===== src/rtl/cpu_pkg.sv =====
// Shared widths and enums for the memory arbiter slice: FSM states and
// requester port identifiers.
package cpu_pkg;
    localparam int AW = 5;
    localparam int DW = 8;

    typedef enum logic [1:0] {
        IDLE   = 2'd0,
        ACCESS = 2'd1,
        RESP   = 2'd2
    } state_t;

    typedef enum logic [1:0] {
        PORT_INS  = 2'd0,
        PORT_DAT  = 2'd1,
        PORT_HOST = 2'd2
    } port_t;
endpackage


===== src/rtl/mem_arb_sel.sv =====
// Combinational winner selection: host first, then data, then instruction,
// with instruction promoted over data once the data streak is exhausted.
module mem_arb_sel
    import cpu_pkg::*;
#(
    parameter int STARVE_MAX = 4
) (
    input  logic       ins_req,
    input  logic       dat_req,
    input  logic       host_req,
    input  logic       host_lock,
    input  logic [2:0] streak,
    output logic       win_valid,
    output logic [1:0] win_id
);

    // Priority resolution; lock makes only the host eligible
    always_comb begin
        win_valid = 1'b0;
        win_id    = PORT_INS;
        if (host_req) begin
            win_valid = 1'b1;
            win_id    = PORT_HOST;
        end else if (host_lock) begin
            win_valid = 1'b0;
        end else if (ins_req && ((streak >= 3'(STARVE_MAX)) || !dat_req)) begin
            win_valid = 1'b1;
            win_id    = PORT_INS;
        end else if (dat_req) begin
            win_valid = 1'b1;
            win_id    = PORT_DAT;
        end else begin
            win_valid = 1'b0;
        end
    end

endmodule


===== src/rtl/mem_arbiter.sv =====
// Three-port arbiter in front of a single-port synchronous memory: one access
// at a time through IDLE -> ACCESS -> RESP.
module mem_arbiter
    import cpu_pkg::*;
#(
    parameter int AW         = cpu_pkg::AW,
    parameter int DW         = cpu_pkg::DW,
    parameter int STARVE_MAX = 4
) (
    input  logic          clk,
    input  logic          rst,
    input  logic          ins_req,
    input  logic [AW-1:0] ins_addr,
    input  logic          dat_req,
    input  logic          dat_we,
    input  logic [AW-1:0] dat_addr,
    input  logic [DW-1:0] dat_wdata,
    input  logic          host_req,
    input  logic          host_we,
    input  logic [AW-1:0] host_addr,
    input  logic [DW-1:0] host_wdata,
    input  logic          host_lock,
    output logic          ins_gnt,
    output logic          dat_gnt,
    output logic          host_gnt,
    output logic          ins_rvalid,
    output logic          dat_rvalid,
    output logic          host_rvalid,
    output logic [DW-1:0] rdata,
    output logic          mem_en,
    output logic          mem_we,
    output logic [AW-1:0] mem_addr,
    output logic [DW-1:0] mem_wdata,
    input  logic [DW-1:0] mem_rdata,
    output logic          busy
);

    state_t        state_r;
    logic [1:0]    cap_id_r;
    logic [AW-1:0] cap_addr_r;
    logic [DW-1:0] cap_wdata_r;
    logic [DW-1:0] rdata_hold_r;
    logic [2:0]    streak_r;

    logic          win_valid_s;
    logic [1:0]    win_id_s;
    logic          sel_we_s;
    logic [AW-1:0] sel_addr_s;
    logic [DW-1:0] sel_wdata_s;
    logic [2:0]    streak_nxt_s;

    mem_arb_sel #(.STARVE_MAX(STARVE_MAX)) u_sel (
        .ins_req   (ins_req),
        .dat_req   (dat_req),
        .host_req  (host_req),
        .host_lock (host_lock),
        .streak    (streak_r),
        .win_valid (win_valid_s),
        .win_id    (win_id_s)
    );

    // Command fields of the current winner
    always_comb begin
        sel_we_s    = 1'b0;
        sel_addr_s  = '0;
        sel_wdata_s = '0;
        case (win_id_s)
            PORT_HOST: begin
                sel_we_s    = host_we;
                sel_addr_s  = host_addr;
                sel_wdata_s = host_wdata;
            end
            PORT_DAT: begin
                sel_we_s    = dat_we;
                sel_addr_s  = dat_addr;
                sel_wdata_s = dat_wdata;
            end
            PORT_INS: begin
                sel_we_s    = 1'b0;
                sel_addr_s  = ins_addr;
                sel_wdata_s = '0;
            end
            default: begin
                sel_we_s    = 1'b0;
                sel_addr_s  = '0;
                sel_wdata_s = '0;
            end
        endcase
    end

    // Data streak: frozen under lock or host grant, counts data wins over a waiting fetch
    always_comb begin
        streak_nxt_s = streak_r;
        if (host_lock || (win_valid_s && (win_id_s == PORT_HOST))) begin
            streak_nxt_s = streak_r;
        end else if (win_valid_s && (win_id_s == PORT_INS)) begin
            streak_nxt_s = 3'd0;
        end else if (win_valid_s && (win_id_s == PORT_DAT) && ins_req) begin
            streak_nxt_s = (streak_r == 3'd7) ? streak_r : streak_r + 3'd1;
        end else if (!ins_req) begin
            streak_nxt_s = 3'd0;
        end else begin
            streak_nxt_s = streak_r;
        end
    end

    // Access FSM with capture registers and registered strobes
    always_ff @(posedge clk) begin
        if (rst) begin
            state_r      <= IDLE;
            cap_id_r     <= PORT_INS;
            cap_addr_r   <= '0;
            cap_wdata_r  <= '0;
            rdata_hold_r <= '0;
            streak_r     <= 3'd0;
            mem_en       <= 1'b0;
            mem_we       <= 1'b0;
            ins_gnt      <= 1'b0;
            dat_gnt      <= 1'b0;
            host_gnt     <= 1'b0;
            ins_rvalid   <= 1'b0;
            dat_rvalid   <= 1'b0;
            host_rvalid  <= 1'b0;
        end else begin
            case (state_r)
                IDLE: begin
                    streak_r <= streak_nxt_s;
                    if (win_valid_s) begin
                        state_r     <= ACCESS;
                        cap_id_r    <= win_id_s;
                        cap_addr_r  <= sel_addr_s;
                        cap_wdata_r <= sel_wdata_s;
                        mem_en      <= 1'b1;
                        mem_we      <= sel_we_s;
                        ins_gnt     <= (win_id_s == PORT_INS);
                        dat_gnt     <= (win_id_s == PORT_DAT);
                        host_gnt    <= (win_id_s == PORT_HOST);
                    end
                end
                ACCESS: begin
                    state_r     <= RESP;
                    mem_en      <= 1'b0;
                    mem_we      <= 1'b0;
                    ins_gnt     <= 1'b0;
                    dat_gnt     <= 1'b0;
                    host_gnt    <= 1'b0;
                    ins_rvalid  <= (cap_id_r == PORT_INS);
                    dat_rvalid  <= (cap_id_r == PORT_DAT);
                    host_rvalid <= (cap_id_r == PORT_HOST);
                end
                RESP: begin
                    state_r      <= IDLE;
                    rdata_hold_r <= mem_rdata;
                    ins_rvalid   <= 1'b0;
                    dat_rvalid   <= 1'b0;
                    host_rvalid  <= 1'b0;
                end
                default: begin
                    state_r     <= IDLE;
                    mem_en      <= 1'b0;
                    mem_we      <= 1'b0;
                    ins_gnt     <= 1'b0;
                    dat_gnt     <= 1'b0;
                    host_gnt    <= 1'b0;
                    ins_rvalid  <= 1'b0;
                    dat_rvalid  <= 1'b0;
                    host_rvalid <= 1'b0;
                end
            endcase
        end
    end

    // Memory data arrives in RESP, so rdata passes it straight through there
    assign rdata     = (state_r == RESP) ? mem_rdata : rdata_hold_r;
    assign mem_addr  = cap_addr_r;
    assign mem_wdata = cap_wdata_r;
    assign busy      = (state_r != IDLE);

endmodule

===== config.mk =====
export PLATFORM = asap7
export DESIGN_NAME = mem_arbiter
export DESIGN_NICKNAME = d
export VERILOG_FILES = /design/src/rtl/cpu_pkg.sv /design/src/rtl/mem_arb_sel.sv /design/src/rtl/mem_arbiter.sv
export SDC_FILE = /design/constraint.sdc
export NUM_CORES = 1
export LEC_CHECK = 0
export ABC_AREA = 1
export BUFFER_PORTS_ARGS = -buffer_cell BUFx3_ASAP7_75t_R
export CORE_ASPECT_RATIO = 1.4
export CORE_MARGIN = 1.5
export CORE_UTILIZATION = 57
export CORNER = TC
export CTS_BUF_LIST = BUFx8_ASAP7_75t_R
export CTS_CLUSTER_DIAMETER = 25
export DETAILED_ROUTE_END_ITERATION = 10
export PLACE_DENSITY = 0.95
export SYNTH_ARGS = -nofsm -noshare
export SYNTH_HDL_FRONTEND = slang
export SYNTH_HIERARCHICAL = 1
export SYNTH_MINIMUM_KEEP_SIZE = 0
export SYNTH_SLANG_ARGS = --single-unit

===== constraint.sdc =====
# times in ps, capacitances in fF
create_clock -name clk -period 660 [get_ports clk]
set_input_delay 66 -clock clk [delete_from_list [all_inputs] [get_ports clk]]
set_output_delay 66 -clock clk [all_outputs]
set_load 0.5 [all_outputs]

==> metrics, run 1 <==
status=completed; dpl ws=~360 ps; CP Max Fanout=16; commonest cells in the synthesized netlist=36 x DFFHQNx1, 32 x INVx1, 17 x AOI21x1, 14 x NAND2x1; syn nets=between 200 and 300; Root Buffer=BUFx8; CP max stage delay=approximately 72 ps; CP Launch Type=flop; CTS Buf Count=5; Min-Delay Endpoint=mem_wdata[3]$_SDFFE_PP0P_; critical path's slowest cell=DFFHQNx1; VDD IR max=approximately 1200 uV; Pleak=roughly 33 nW; M4 Wirelength=~57 um; Min-Delay Path Depth=3; count of different cell masters after synthesis=26; r2r setup slk=between 300 and 400 ps; vias in the first global route=approximately 2200; standard cell core area=between 50 and 60 um2; Syn Inst Count=218; crit share post-route=0.4540; fmax=3.337 GHz; post-synth top area share=0.3543; post_cts resized=0; IO Count=77; die area=around 100 um2; most common cell in the netlist=DFFHQNx1; drt initial violations=46; GPL Wtd Cong=~0.52; GRT Total Usage=0.07235; Mapped Area=roughly 30 um2; Post-CTS Setup Bufs=0; clk buf depth=2; P&R area growth vs syn=26.23%; post-route total power=0.0001677 W; R2R cell count=9; worst path cell trace=INVx3 > NAND2x2 > NAND2x1 > OA21x2 > BUFx3; Worst-Skew Late Latency=47 ps; fin nets=between 300 and 400; skew final=between 1.5 and 2 ps; Seq cells post-synth=36; die span in x=slightly above 9 um; Die Y=11.53 um; routed wl M3=308 um; fin crit period=299.7 ps; Post-synth top flop=DFFHQNx1; worst path arrival time=approximately 230 ps; largest net degree at the start of global routing=23; kind of critical path=reg2out; Avg Cell Area, Syn=roughly 0.14 um2; Seq/Total Area, Yosys=0.3543; CTS tree=built; Via-to-Cell Ratio=5.940; Fill cells=roughly 250; Worst R2R Start=streak_r[2]$_SDFFE_PP0P_; Crit. End Element=output pin; DRT antenna net count=0; Worst-path clk slew=~15 ps; global-route wire length before repair=between 900 and 1000 um; FP Rows=31; multi-input logic area=around 15 um2; final hold vios=0; storage element area=between 10 and 15 um2; asr flop ratio synth=0; max-capacitance violation count=0; DRT Pass-1 Iters=4; CTS Sinks=36; fraction of layout instances using a drive strength above 1=0.4448; cts hold-fix bufs=0; HP Start=dat_wdata[3]; fin worst setup slack=between 300 and 400 ps; routed wire length=about 600 um; Hold Crit Class=in2reg; Critical Path RT=just under 600 ps; ranking of synthesized cells by area=DFFHQNx1 35%, AOI21x1 6.7%, AOI22x1 6.4%; dpl hpwl=495.9 um; H-tree Lvls=2; DRC violations left=0; pwr/cell area=around 4500 nW/um2; TNS Setup=0 ps; initial core utilization=0.5853; Ys Warns=33; post-synth top area cell=DFFHQNx1; post-DR wirelength/cell=between 1.5 and 2 um; Final setup viols=0; # port buffers=76; Slew HR=0.5331; reg-to-reg critical path endpoint=streak_r[0]$_SDFFE_PP0P_; Least-Margin Pin Slew=around 150 ps; RSZ-0062 raised after global routing=no; routed vias=~2100; GRT Residual Overflow=0; pins over their slew limit=0; Ant. Diodes=0; WL M2=roughly 180 um
worst max-delay path by stage:
stage / startpoint / depth (start not counted) / endpoint / slack (ps)
after CTS: state_r[1]$_SDFFE_PP0P_ / 5 / rdata[7] / 360
after global placement: host_req / 6 / dat_gnt$_SDFFE_PP0P_ / 360
final: state_r[1]$_SDFFE_PP0P_ / 5 / rdata[4] / 360
after global routing: state_r[1]$_SDFFE_PP0P_ / 5 / rdata[3] / 351
after detailed placement: host_req / 6 / dat_gnt$_SDFFE_PP0P_ / 357
after floorplan: streak_r[2]$_SDFFE_PP0P_ / 10 / streak_r[1]$_SDFFE_PP0P_ / 410
stage by stage:
stage          area (um2)  hold slack (ps)    util  cells
2_1_floorplan       29.63            56.31       -    218
5_1_grt             37.40            39.28  0.7388    352
3_3_place_gp        36.42            59.15  0.7195    345
3_5_place_dp        36.42            59.92  0.7195    345
4_1_cts             37.40            38.31  0.7388    352
6_report            37.40            38.26  0.7388    352
layout by cell type (no fill, tap or decap), types with 9 or more instances in the layout:
cell type	Yosys	layout
BUFx3	0	76
DFFHQNx1	36	36
INVx1	32	33
AOI21x1	17	17
NAND2x1	14	14
AO21x1	13	13
AOI22x1	13	13
OA21x2	12	12
NOR2x1	11	11
AND2x4	9	9
power by group:
part / leakage (nW) / internal [W] / switching [W]
clock: 1.27 / 0.0000264 / 0.0000210
sequential: 8.06 / 0.0000723 / 0.00000311
combinational: 23.8 / 0.0000229 / 0.0000219
total: 33.2 / 0.000122 / 0.0000461
logic make-up after synthesis:
kind of cell	share of synthesized area
AND/OR/NAND/NOR	0.2288
AO/OA/AOI/OAI	0.2874
flip-flops	0.3543
XOR/XNOR	0.005413
buffers and inverters	0.1240
sequential cells by signal, indices dropped and copies added, names as in the netlist, 2 cells and up:
| signal | flops |
|---|---|
| mem_addr | 5 |
| streak_r | 3 |
| state_r | 2 |
| cap_id_r | 2 |
| mem_wdata | 8 |
| rdata_hold_r | 8 |
layout make-up:
class                      count  area share
clock buffer                   5     0.02339
timing repair buffer          76      0.1778
inverter                      41     0.05380
tap                           62     0.04834
sequential                    36      0.2807
clock inverter                 2    0.002729
multi-input combinational    130      0.4133
routing by layer:
| layer | vias to the layer above | GRT usage | share of wire |
|---|---|---|---|
| M1 | 856 | - | - |
| M2 | 1067 | 0.1244 | 0.31 |
| M3 | 121 | 0.1594 | 0.52 |
| M4 | 47 | 0.03077 | 0.096 |
| M5 | 0 | 0.03467 | 0.077 |
| M6 | 0 | 0 | 0 |
| M7 | - | 0 | 0 |
critical path: cells and delay by family (launching register included):
| kind | cells | cell delay [ps] |
|---|---|---|
| AOI/OAI and AO/OA | 1 | 23 |
| buffers and inverters | 2 | 36 |
| DFF | 1 | 72 |
| and+or+nand+nor | 2 | 53 |
Power figures use the tool's default switching activity.
==> run 2: changes to the inputs <==
--- a/config.mk
+++ b/config.mk
@@ -9,12 +9,12 @@
 export BUFFER_PORTS_ARGS = -buffer_cell BUFx3_ASAP7_75t_R
 export CORE_ASPECT_RATIO = 1.4
 export CORE_MARGIN = 1.5
-export CORE_UTILIZATION = 57
+export CORE_UTILIZATION = 48
 export CORNER = TC
 export CTS_BUF_LIST = BUFx8_ASAP7_75t_R
 export CTS_CLUSTER_DIAMETER = 25
 export DETAILED_ROUTE_END_ITERATION = 10
-export PLACE_DENSITY = 0.95
+export PLACE_DENSITY = 0.89
 export SYNTH_ARGS = -nofsm -noshare
 export SYNTH_HDL_FRONTEND = slang
 export SYNTH_HIERARCHICAL = 1
==> constraint.sdc (replaced) <==
# times in ps, capacitances in fF
create_clock -name clk -period 250 [get_ports clk]
set_input_delay 25 -clock clk [delete_from_list [all_inputs] [get_ports clk]]
set_output_delay 25 -clock clk [all_outputs]
set_load 0.5 [all_outputs]
==> metrics, run 2 (synthesis results as in run 1) <==
Worst R2R Start=streak_r[2]$_SDFFE_PP0P_ (unchanged); vias in the first global route=2139 (was 2152); dpl hpwl=493.1 um (was 495.9 um); fin nets=365 (was 337); Min-Delay Path Depth=3 (unchanged); storage element area=10.50 um2 (unchanged); clock share of power=0.277 (was 0.283); DRT Pass-1 Iters=2 (was 4); Pleak=36.93 nW (was 33.15 nW); most common cell after layout, fill and taps aside=BUFx3 (unchanged); die span in x=9.639 um (was 9.093 um); TNS Setup=0 ps (unchanged); Worst-path clk slew=15 ps (about the same); r2r setup slk=9 ps (was 376 ps); NetSw=0.0001261 W (was 0.00004608 W); clk buf depth=2 (unchanged); DRT antenna net count=0 (unchanged); H-tree Lvls=2 (unchanged); crit share post-route=0.9654; CTS Sinks=36 (unchanged); GRT Total Usage=0.06557 (was 0.07235); Final setup viols=0 (unchanged); post-DR wirelength/cell=1.633 um (was 1.690 um); status=completed (unchanged); Via-to-Cell Ratio=5.638 (was 5.940); initial core utilization=0.5047 (was 0.5853); Root Buffer=BUFx8 (unchanged); standard cell core area=58.70 um2 (was 50.62 um2); Min-Delay Endpoint=mem_addr[2]$_SDFFE_PP0P_ (was mem_wdata[3]$_SDFFE_PP0P_); sequential share of power=0.435 (was 0.450); Fill cells=311 (was 248); max-capacitance violation count=0 (unchanged); global-route wire length before repair=975 um (was 965 um); Crit. End Element=flop (was output pin); CTS tree=built (unchanged); worst path arrival time=276 ps (was 234 ps); fmax=a little over 4 GHz; most frequent cells in the layout=83 x BUFx3, 36 x DFFHQNx1, 33 x INVx1, 17 x AOI21x1, 16 x BUFx2 (was 76 x BUFx3, 36 x DFFHQNx1, 33 x INVx1, 17 x AOI21x1, 14 x NAND2x1); VDD IR max=3042 uV (was 1217 uV); Worst-Skew Late Latency=47 ps (about the same); pins over their slew limit=0 (unchanged); Slew HR=0.7078 (was 0.5331); Ant. Diodes=0 (unchanged); Int Power=0.0003300 W (was 0.0001216 W); routed wire length=627 um (was 595 um); P&R area growth vs syn=35.48% (was 26.23%); skew final=1.815 ps (was 1.670 ps); fraction of layout instances using a drive strength above 1=0.4937 (was 0.4448); drt initial violations=19 (was 46); final hold vios=0 (unchanged); WHS=2.561 ps (was 38.26 ps); # port buffers=76 (unchanged); CTS Buf Count=5 (unchanged); routed vias=2165 (was 2091); CP Launch Type=flop (unchanged); Hold Crit Class=in2reg (unchanged); RSZ-0062 raised after global routing=no (unchanged); GRT Residual Overflow=0 (unchanged); GPL Wtd Cong=0.5402 (was 0.5206); combinational cell fraction of total power=0.288 (was 0.267); R2R cell count=9 (unchanged); fin crit period=~240 ps; reg-to-reg critical path endpoint=mem_wdata[7]$_SDFFE_PP0P_ (was streak_r[0]$_SDFFE_PP0P_); CP Max Fanout=14 (was 16); Least-Margin Pin Slew=93.51 ps (was 149.4 ps); die area=118.5 um2 (was 104.8 um2); Die Y=12.30 um (was 11.53 um); IO Count=77 (unchanged); kind of critical path=reg2reg (was reg2out); pwr/cell area=11360 nW/um2 (was 4484 nW/um2); multi-input logic area=15.60 um2 (was 15.45 um2); switching share of power=0.2764 (was 0.2748); Critical Path RT=284 ps (was 594 ps); DRC violations left=0 (unchanged); FP Rows=33 (was 31); HP Start=dat_addr[2] (was dat_wdata[3]); largest net degree at the start of global routing=21 (was 23)
run 2: how the worst max path moves through the flow:
stage / start / to / slack [ps] / cells past startpoint
after floorplan: streak_r[2]$_SDFFE_PP0P_ / streak_r[1]$_SDFFE_PP0P_ / 0.3 / 10
final: streak_r[2]$_SDFFE_PP0P_ / mem_wdata[7]$_SDFFE_PP0P_ / 9 / 9
after global routing: state_r[0]$_SDFFE_PP0P_ / rdata[3] / 0.6 / 5
after CTS: state_r[0]$_SDFFE_PP0P_ / rdata[1] / 4 / 5
after detailed placement: streak_r[2]$_SDFFE_PP0P_ / streak_r[2]$_SDFFE_PP0P_ / 14 / 8
after global placement: streak_r[2]$_SDFFE_PP0P_ / streak_r[0]$_SDFFE_PP0P_ / 21 / 8
run 2: worst max-delay path, stage by stage, from the launching register on:
cell and delay (ps):
DFFHQNx1 55, INVx1 16, AND2x2 25, NOR2x2 23, INVx3 12, NOR2x2 19
BUFx12f 25, AOI22x1 12, BUFx2 22, AOI21x1 11
run 2: timing repair:
item / CTS / global route
endpoints found under the hold margin: 8 / 0
resized for setup: 1 / 2
gates cloned: 1 / 0
setup buffers: 1 / 2
pin swaps: 1 / 0
hold buffers: 16 / 0
endpoints found under the setup margin: 8 / 13
run 2: power groups by stage:
stage          Sequential, W  Clock (W)  Combinational, W
4_1_cts             0.000198   0.000127          0.000131
6_report            0.000198   0.000127          0.000131
2_1_floorplan       0.000203          0         0.0000815
5_1_grt             0.000199   0.000133          0.000138
3_5_place_dp        0.000203          0          0.000124
3_3_place_gp        0.000203          0          0.000123
run 2: metal layers:
metal,wire (um),up-vias,part of all wire,GRT usage
M7,0,-,0,0
M6,0,0,0,0
M5,38,0,0.061,0.02770
M4,66,41,0.11,0.03363
M3,309,118,0.49,0.1363
M2,213,1093,0.34,0.1217
M1,-,913,-,-
run 2: final cells by class:
type,instances,share of cell area
multi-input combinational,131,0.3887
sequential,36,0.2615
timing repair buffer,103,0.2274
inverter,41,0.05013
tap,66,0.04795
clock buffer,5,0.02179
clock inverter,2,0.002543
run 2: through the flow:
| stage | std cells | setup slack [ps] | total power, W | util | cell area [um2] |
|---|---|---|---|---|---|
| floorplan | 218 | 0.2905 | 0.0002845 | - | 29.63 |
| detailed placement | 357 | 14.34 | 0.0003276 | 0.6374 | 37.41 |
| finish | 384 | 8.655 | 0.0004561 | 0.6838 | 40.14 |
| CTS | 382 | 4.295 | 0.0004564 | 0.6778 | 39.79 |
| global placement | 357 | 20.93 | 0.0003260 | 0.6374 | 37.41 |
| global route | 384 | 0.6064 | 0.0004698 | 0.6838 | 40.14 |
==> run 3: changes to the inputs <==
--- a/config.mk
+++ b/config.mk
@@ -15,6 +15,7 @@
 export CTS_CLUSTER_DIAMETER = 25
 export DETAILED_ROUTE_END_ITERATION = 10
 export PLACE_DENSITY = 0.89
+export REMOVE_ABC_BUFFERS = 1
 export SYNTH_ARGS = -nofsm -noshare
 export SYNTH_HDL_FRONTEND = slang
 export SYNTH_HIERARCHICAL = 1
==> metrics, run 3 (synthesis results as in run 1) <==
routed wl M3=321 um (was 309 um); clk buf depth=2 (unchanged); DRC violations left=0 (unchanged); Least-Margin Pin Slew=83.94 ps (was 93.51 ps); H-tree Lvls=2 (unchanged); final core occ=0.6970 (was 0.6838); Slew HR=0.7377 (was 0.7078); DRT Pass-1 Iters=2 (unchanged); largest net degree at the start of global routing=21 (unchanged); CP Launch Type=flop (unchanged); routed wire length=646 um (was 627 um); most common cell after layout, fill and taps aside=BUFx3 (unchanged); die area=118.5 um2 (unchanged); VDD IR max=3474 uV (was 3042 uV); Pleak=38.16 nW (was 36.93 nW); fin nets=374 (was 365); post-DR wirelength/cell=1.640 um (was 1.633 um); CTS Sinks=36 (unchanged); Final setup viols=0 (unchanged); skew final=2.332 ps (was 1.815 ps); fraction of layout instances using a drive strength above 1=0.5122 (was 0.4937); Worst-path clk slew=15 ps (about the same); GRT Total Usage=0.06655 (was 0.06557); FP Rows=33 (unchanged); standard cell core area=58.70 um2 (unchanged); # port buffers=76 (unchanged); final hold vios=0 (unchanged); Die Y=12.30 um (unchanged); RSZ-0062 raised after global routing=yes (was no); max-capacitance violation count=0 (unchanged); design area=40.91 um2 (was 40.14 um2); Worst-Skew Late Latency=47 ps (about the same); status=completed (unchanged); worst path arrival time=220 ps (was 276 ps); critical path's slowest cell=DFFHQNx1 (unchanged); Via-to-Cell Ratio=5.660 (was 5.638); WL M2=214 um (was 213 um); Worst R2R Start=streak_r[2]$_SDFFE_PP0P_ (unchanged); dpl hpwl=502.6 um (was 493.1 um); Root Buffer=BUFx8 (unchanged); DRT antenna net count=0 (unchanged); pwr/cell area=11440 nW/um2 (was 11360 nW/um2); dpl ws=16.37 ps (was 14.34 ps); kind of critical path=reg2out (was reg2reg); HP Start=dat_addr[2] (unchanged); pins over their slew limit=0 (unchanged); fin crit period=244.6 ps (was 241.3 ps); GPL Wtd Cong=0.5142 (was 0.5402); fmax=4.089 GHz (was 4.143 GHz); vias in the first global route=2291 (was 2139); CTS Buf Count=5 (unchanged); fin worst setup slack=5.415 ps (was 8.655 ps); CP max stage delay=54 ps (was 55 ps); global-route wire length before repair=1009 um (was 975 um); initial core utilization=0.5047 (unchanged); drt initial violations=77 (was 19); Crit. End Element=output pin (was flop); P&R area growth vs syn=38.09% (was 35.48%); worst path cell trace=BUFx3 > INVx4 > NAND2x2 > NAND2x1 > OA21x2 > BUFx3 (was INVx1 > AND2x2 > NOR2x2 > INVx3 > NOR2x2 > BUFx12f > AOI22x1 > BUFx2 > AOI21x1); routed vias=2230 (was 2165); CP startpoint=state_r[1]$_SDFFE_PP0P_ (was streak_r[2]$_SDFFE_PP0P_); die span in x=9.639 um (unchanged); crit share post-route=0.9783 (was 0.9654); most frequent cells in the layout=92 x BUFx3, 36 x DFFHQNx1, 32 x INVx1, 17 x AOI21x1, 16 x BUFx2 (was 83 x BUFx3, 36 x DFFHQNx1, 33 x INVx1, 17 x AOI21x1, 16 x BUFx2); post-route total power=0.0004680 W (was 0.0004561 W); area of placed instances=37.41 um2 (unchanged); GRT Residual Overflow=0 (unchanged); cell mode on critical path=BUFx3 (was NOR2x2); Ant. Diodes=0 (unchanged); CP Max Fanout=8 (was 14); Hold Crit Class=in2reg (unchanged); M4 Wirelength=73 um (was 66 um); Critical Path RT=225 ps (was 284 ps); CTS tree=built (unchanged); IO Count=77 (unchanged)
run 3: layout make-up:
cell class,count,area [um2]
inverters,41,2.027
clock buffers,5,0.8748
repair buffers,112,9.769
clock inverters,3,0.2187
multi-input cells,131,15.60
well taps,66,1.925
fillers,300,17.79
flip-flops and latches,36,10.50
run 3: repair_timing:
action,in CTS,in global routing
hold buffers,16,0
endpoints found under the setup margin,8,16
setup buffers,1,9
pin swaps,1,6
gates resized for setup,1,5
endpoints found under the hold margin,8,0
gates cloned,1,0
run 3: worst max-delay path, delay by kind of cell, from the launching register on:
family,cells,cell delay (ps)
buffers and inverters,3,54
AND/OR/NAND/NOR,2,38
flip-flops,1,54
AO/OA/AOI/OAI,1,25
run 3: path summary, 6_finish.rpt:
kind,cells past startpoint,endpoint,slack [ps]
max,6,rdata[3],5
min,3,mem_addr[2]$_SDFFE_PP0P_,3
max reg2reg,9,mem_wdata[3]$_SDFFE_PP0P_,10
min reg2reg,1,mem_addr[0]$_SDFFE_PP0P_,63
run 3: metrics by stage:
step	TNS (ps)	hold slack (ps)	instances
floorplan	-44.25	19.71	207
global placement	0	47.57	359
detailed placement	0	48.02	359
CTS	0	2.471	385
global route	-12.83	2.343	394
finish	0	2.963	394
run 3: per-layer routing:
metal / vias to the layer above / part of all wire / GRT usage
M1: 932 / - / -
M2: 1147 / 0.33 / 0.1221
M3: 118 / 0.50 / 0.1420
M4: 33 / 0.11 / 0.03681
M5: 0 / 0.056 / 0.02209
M6: 0 / 0 / 0
M7: - / 0 / 0
run 3: report_power, final:
part           leakage (nW)  switching, W  internal, W
logic                  28.7     0.0000633    0.0000727
registers              8.06    0.00000730     0.000190
clock network          1.42     0.0000616    0.0000726
total                  38.2      0.000132     0.000336
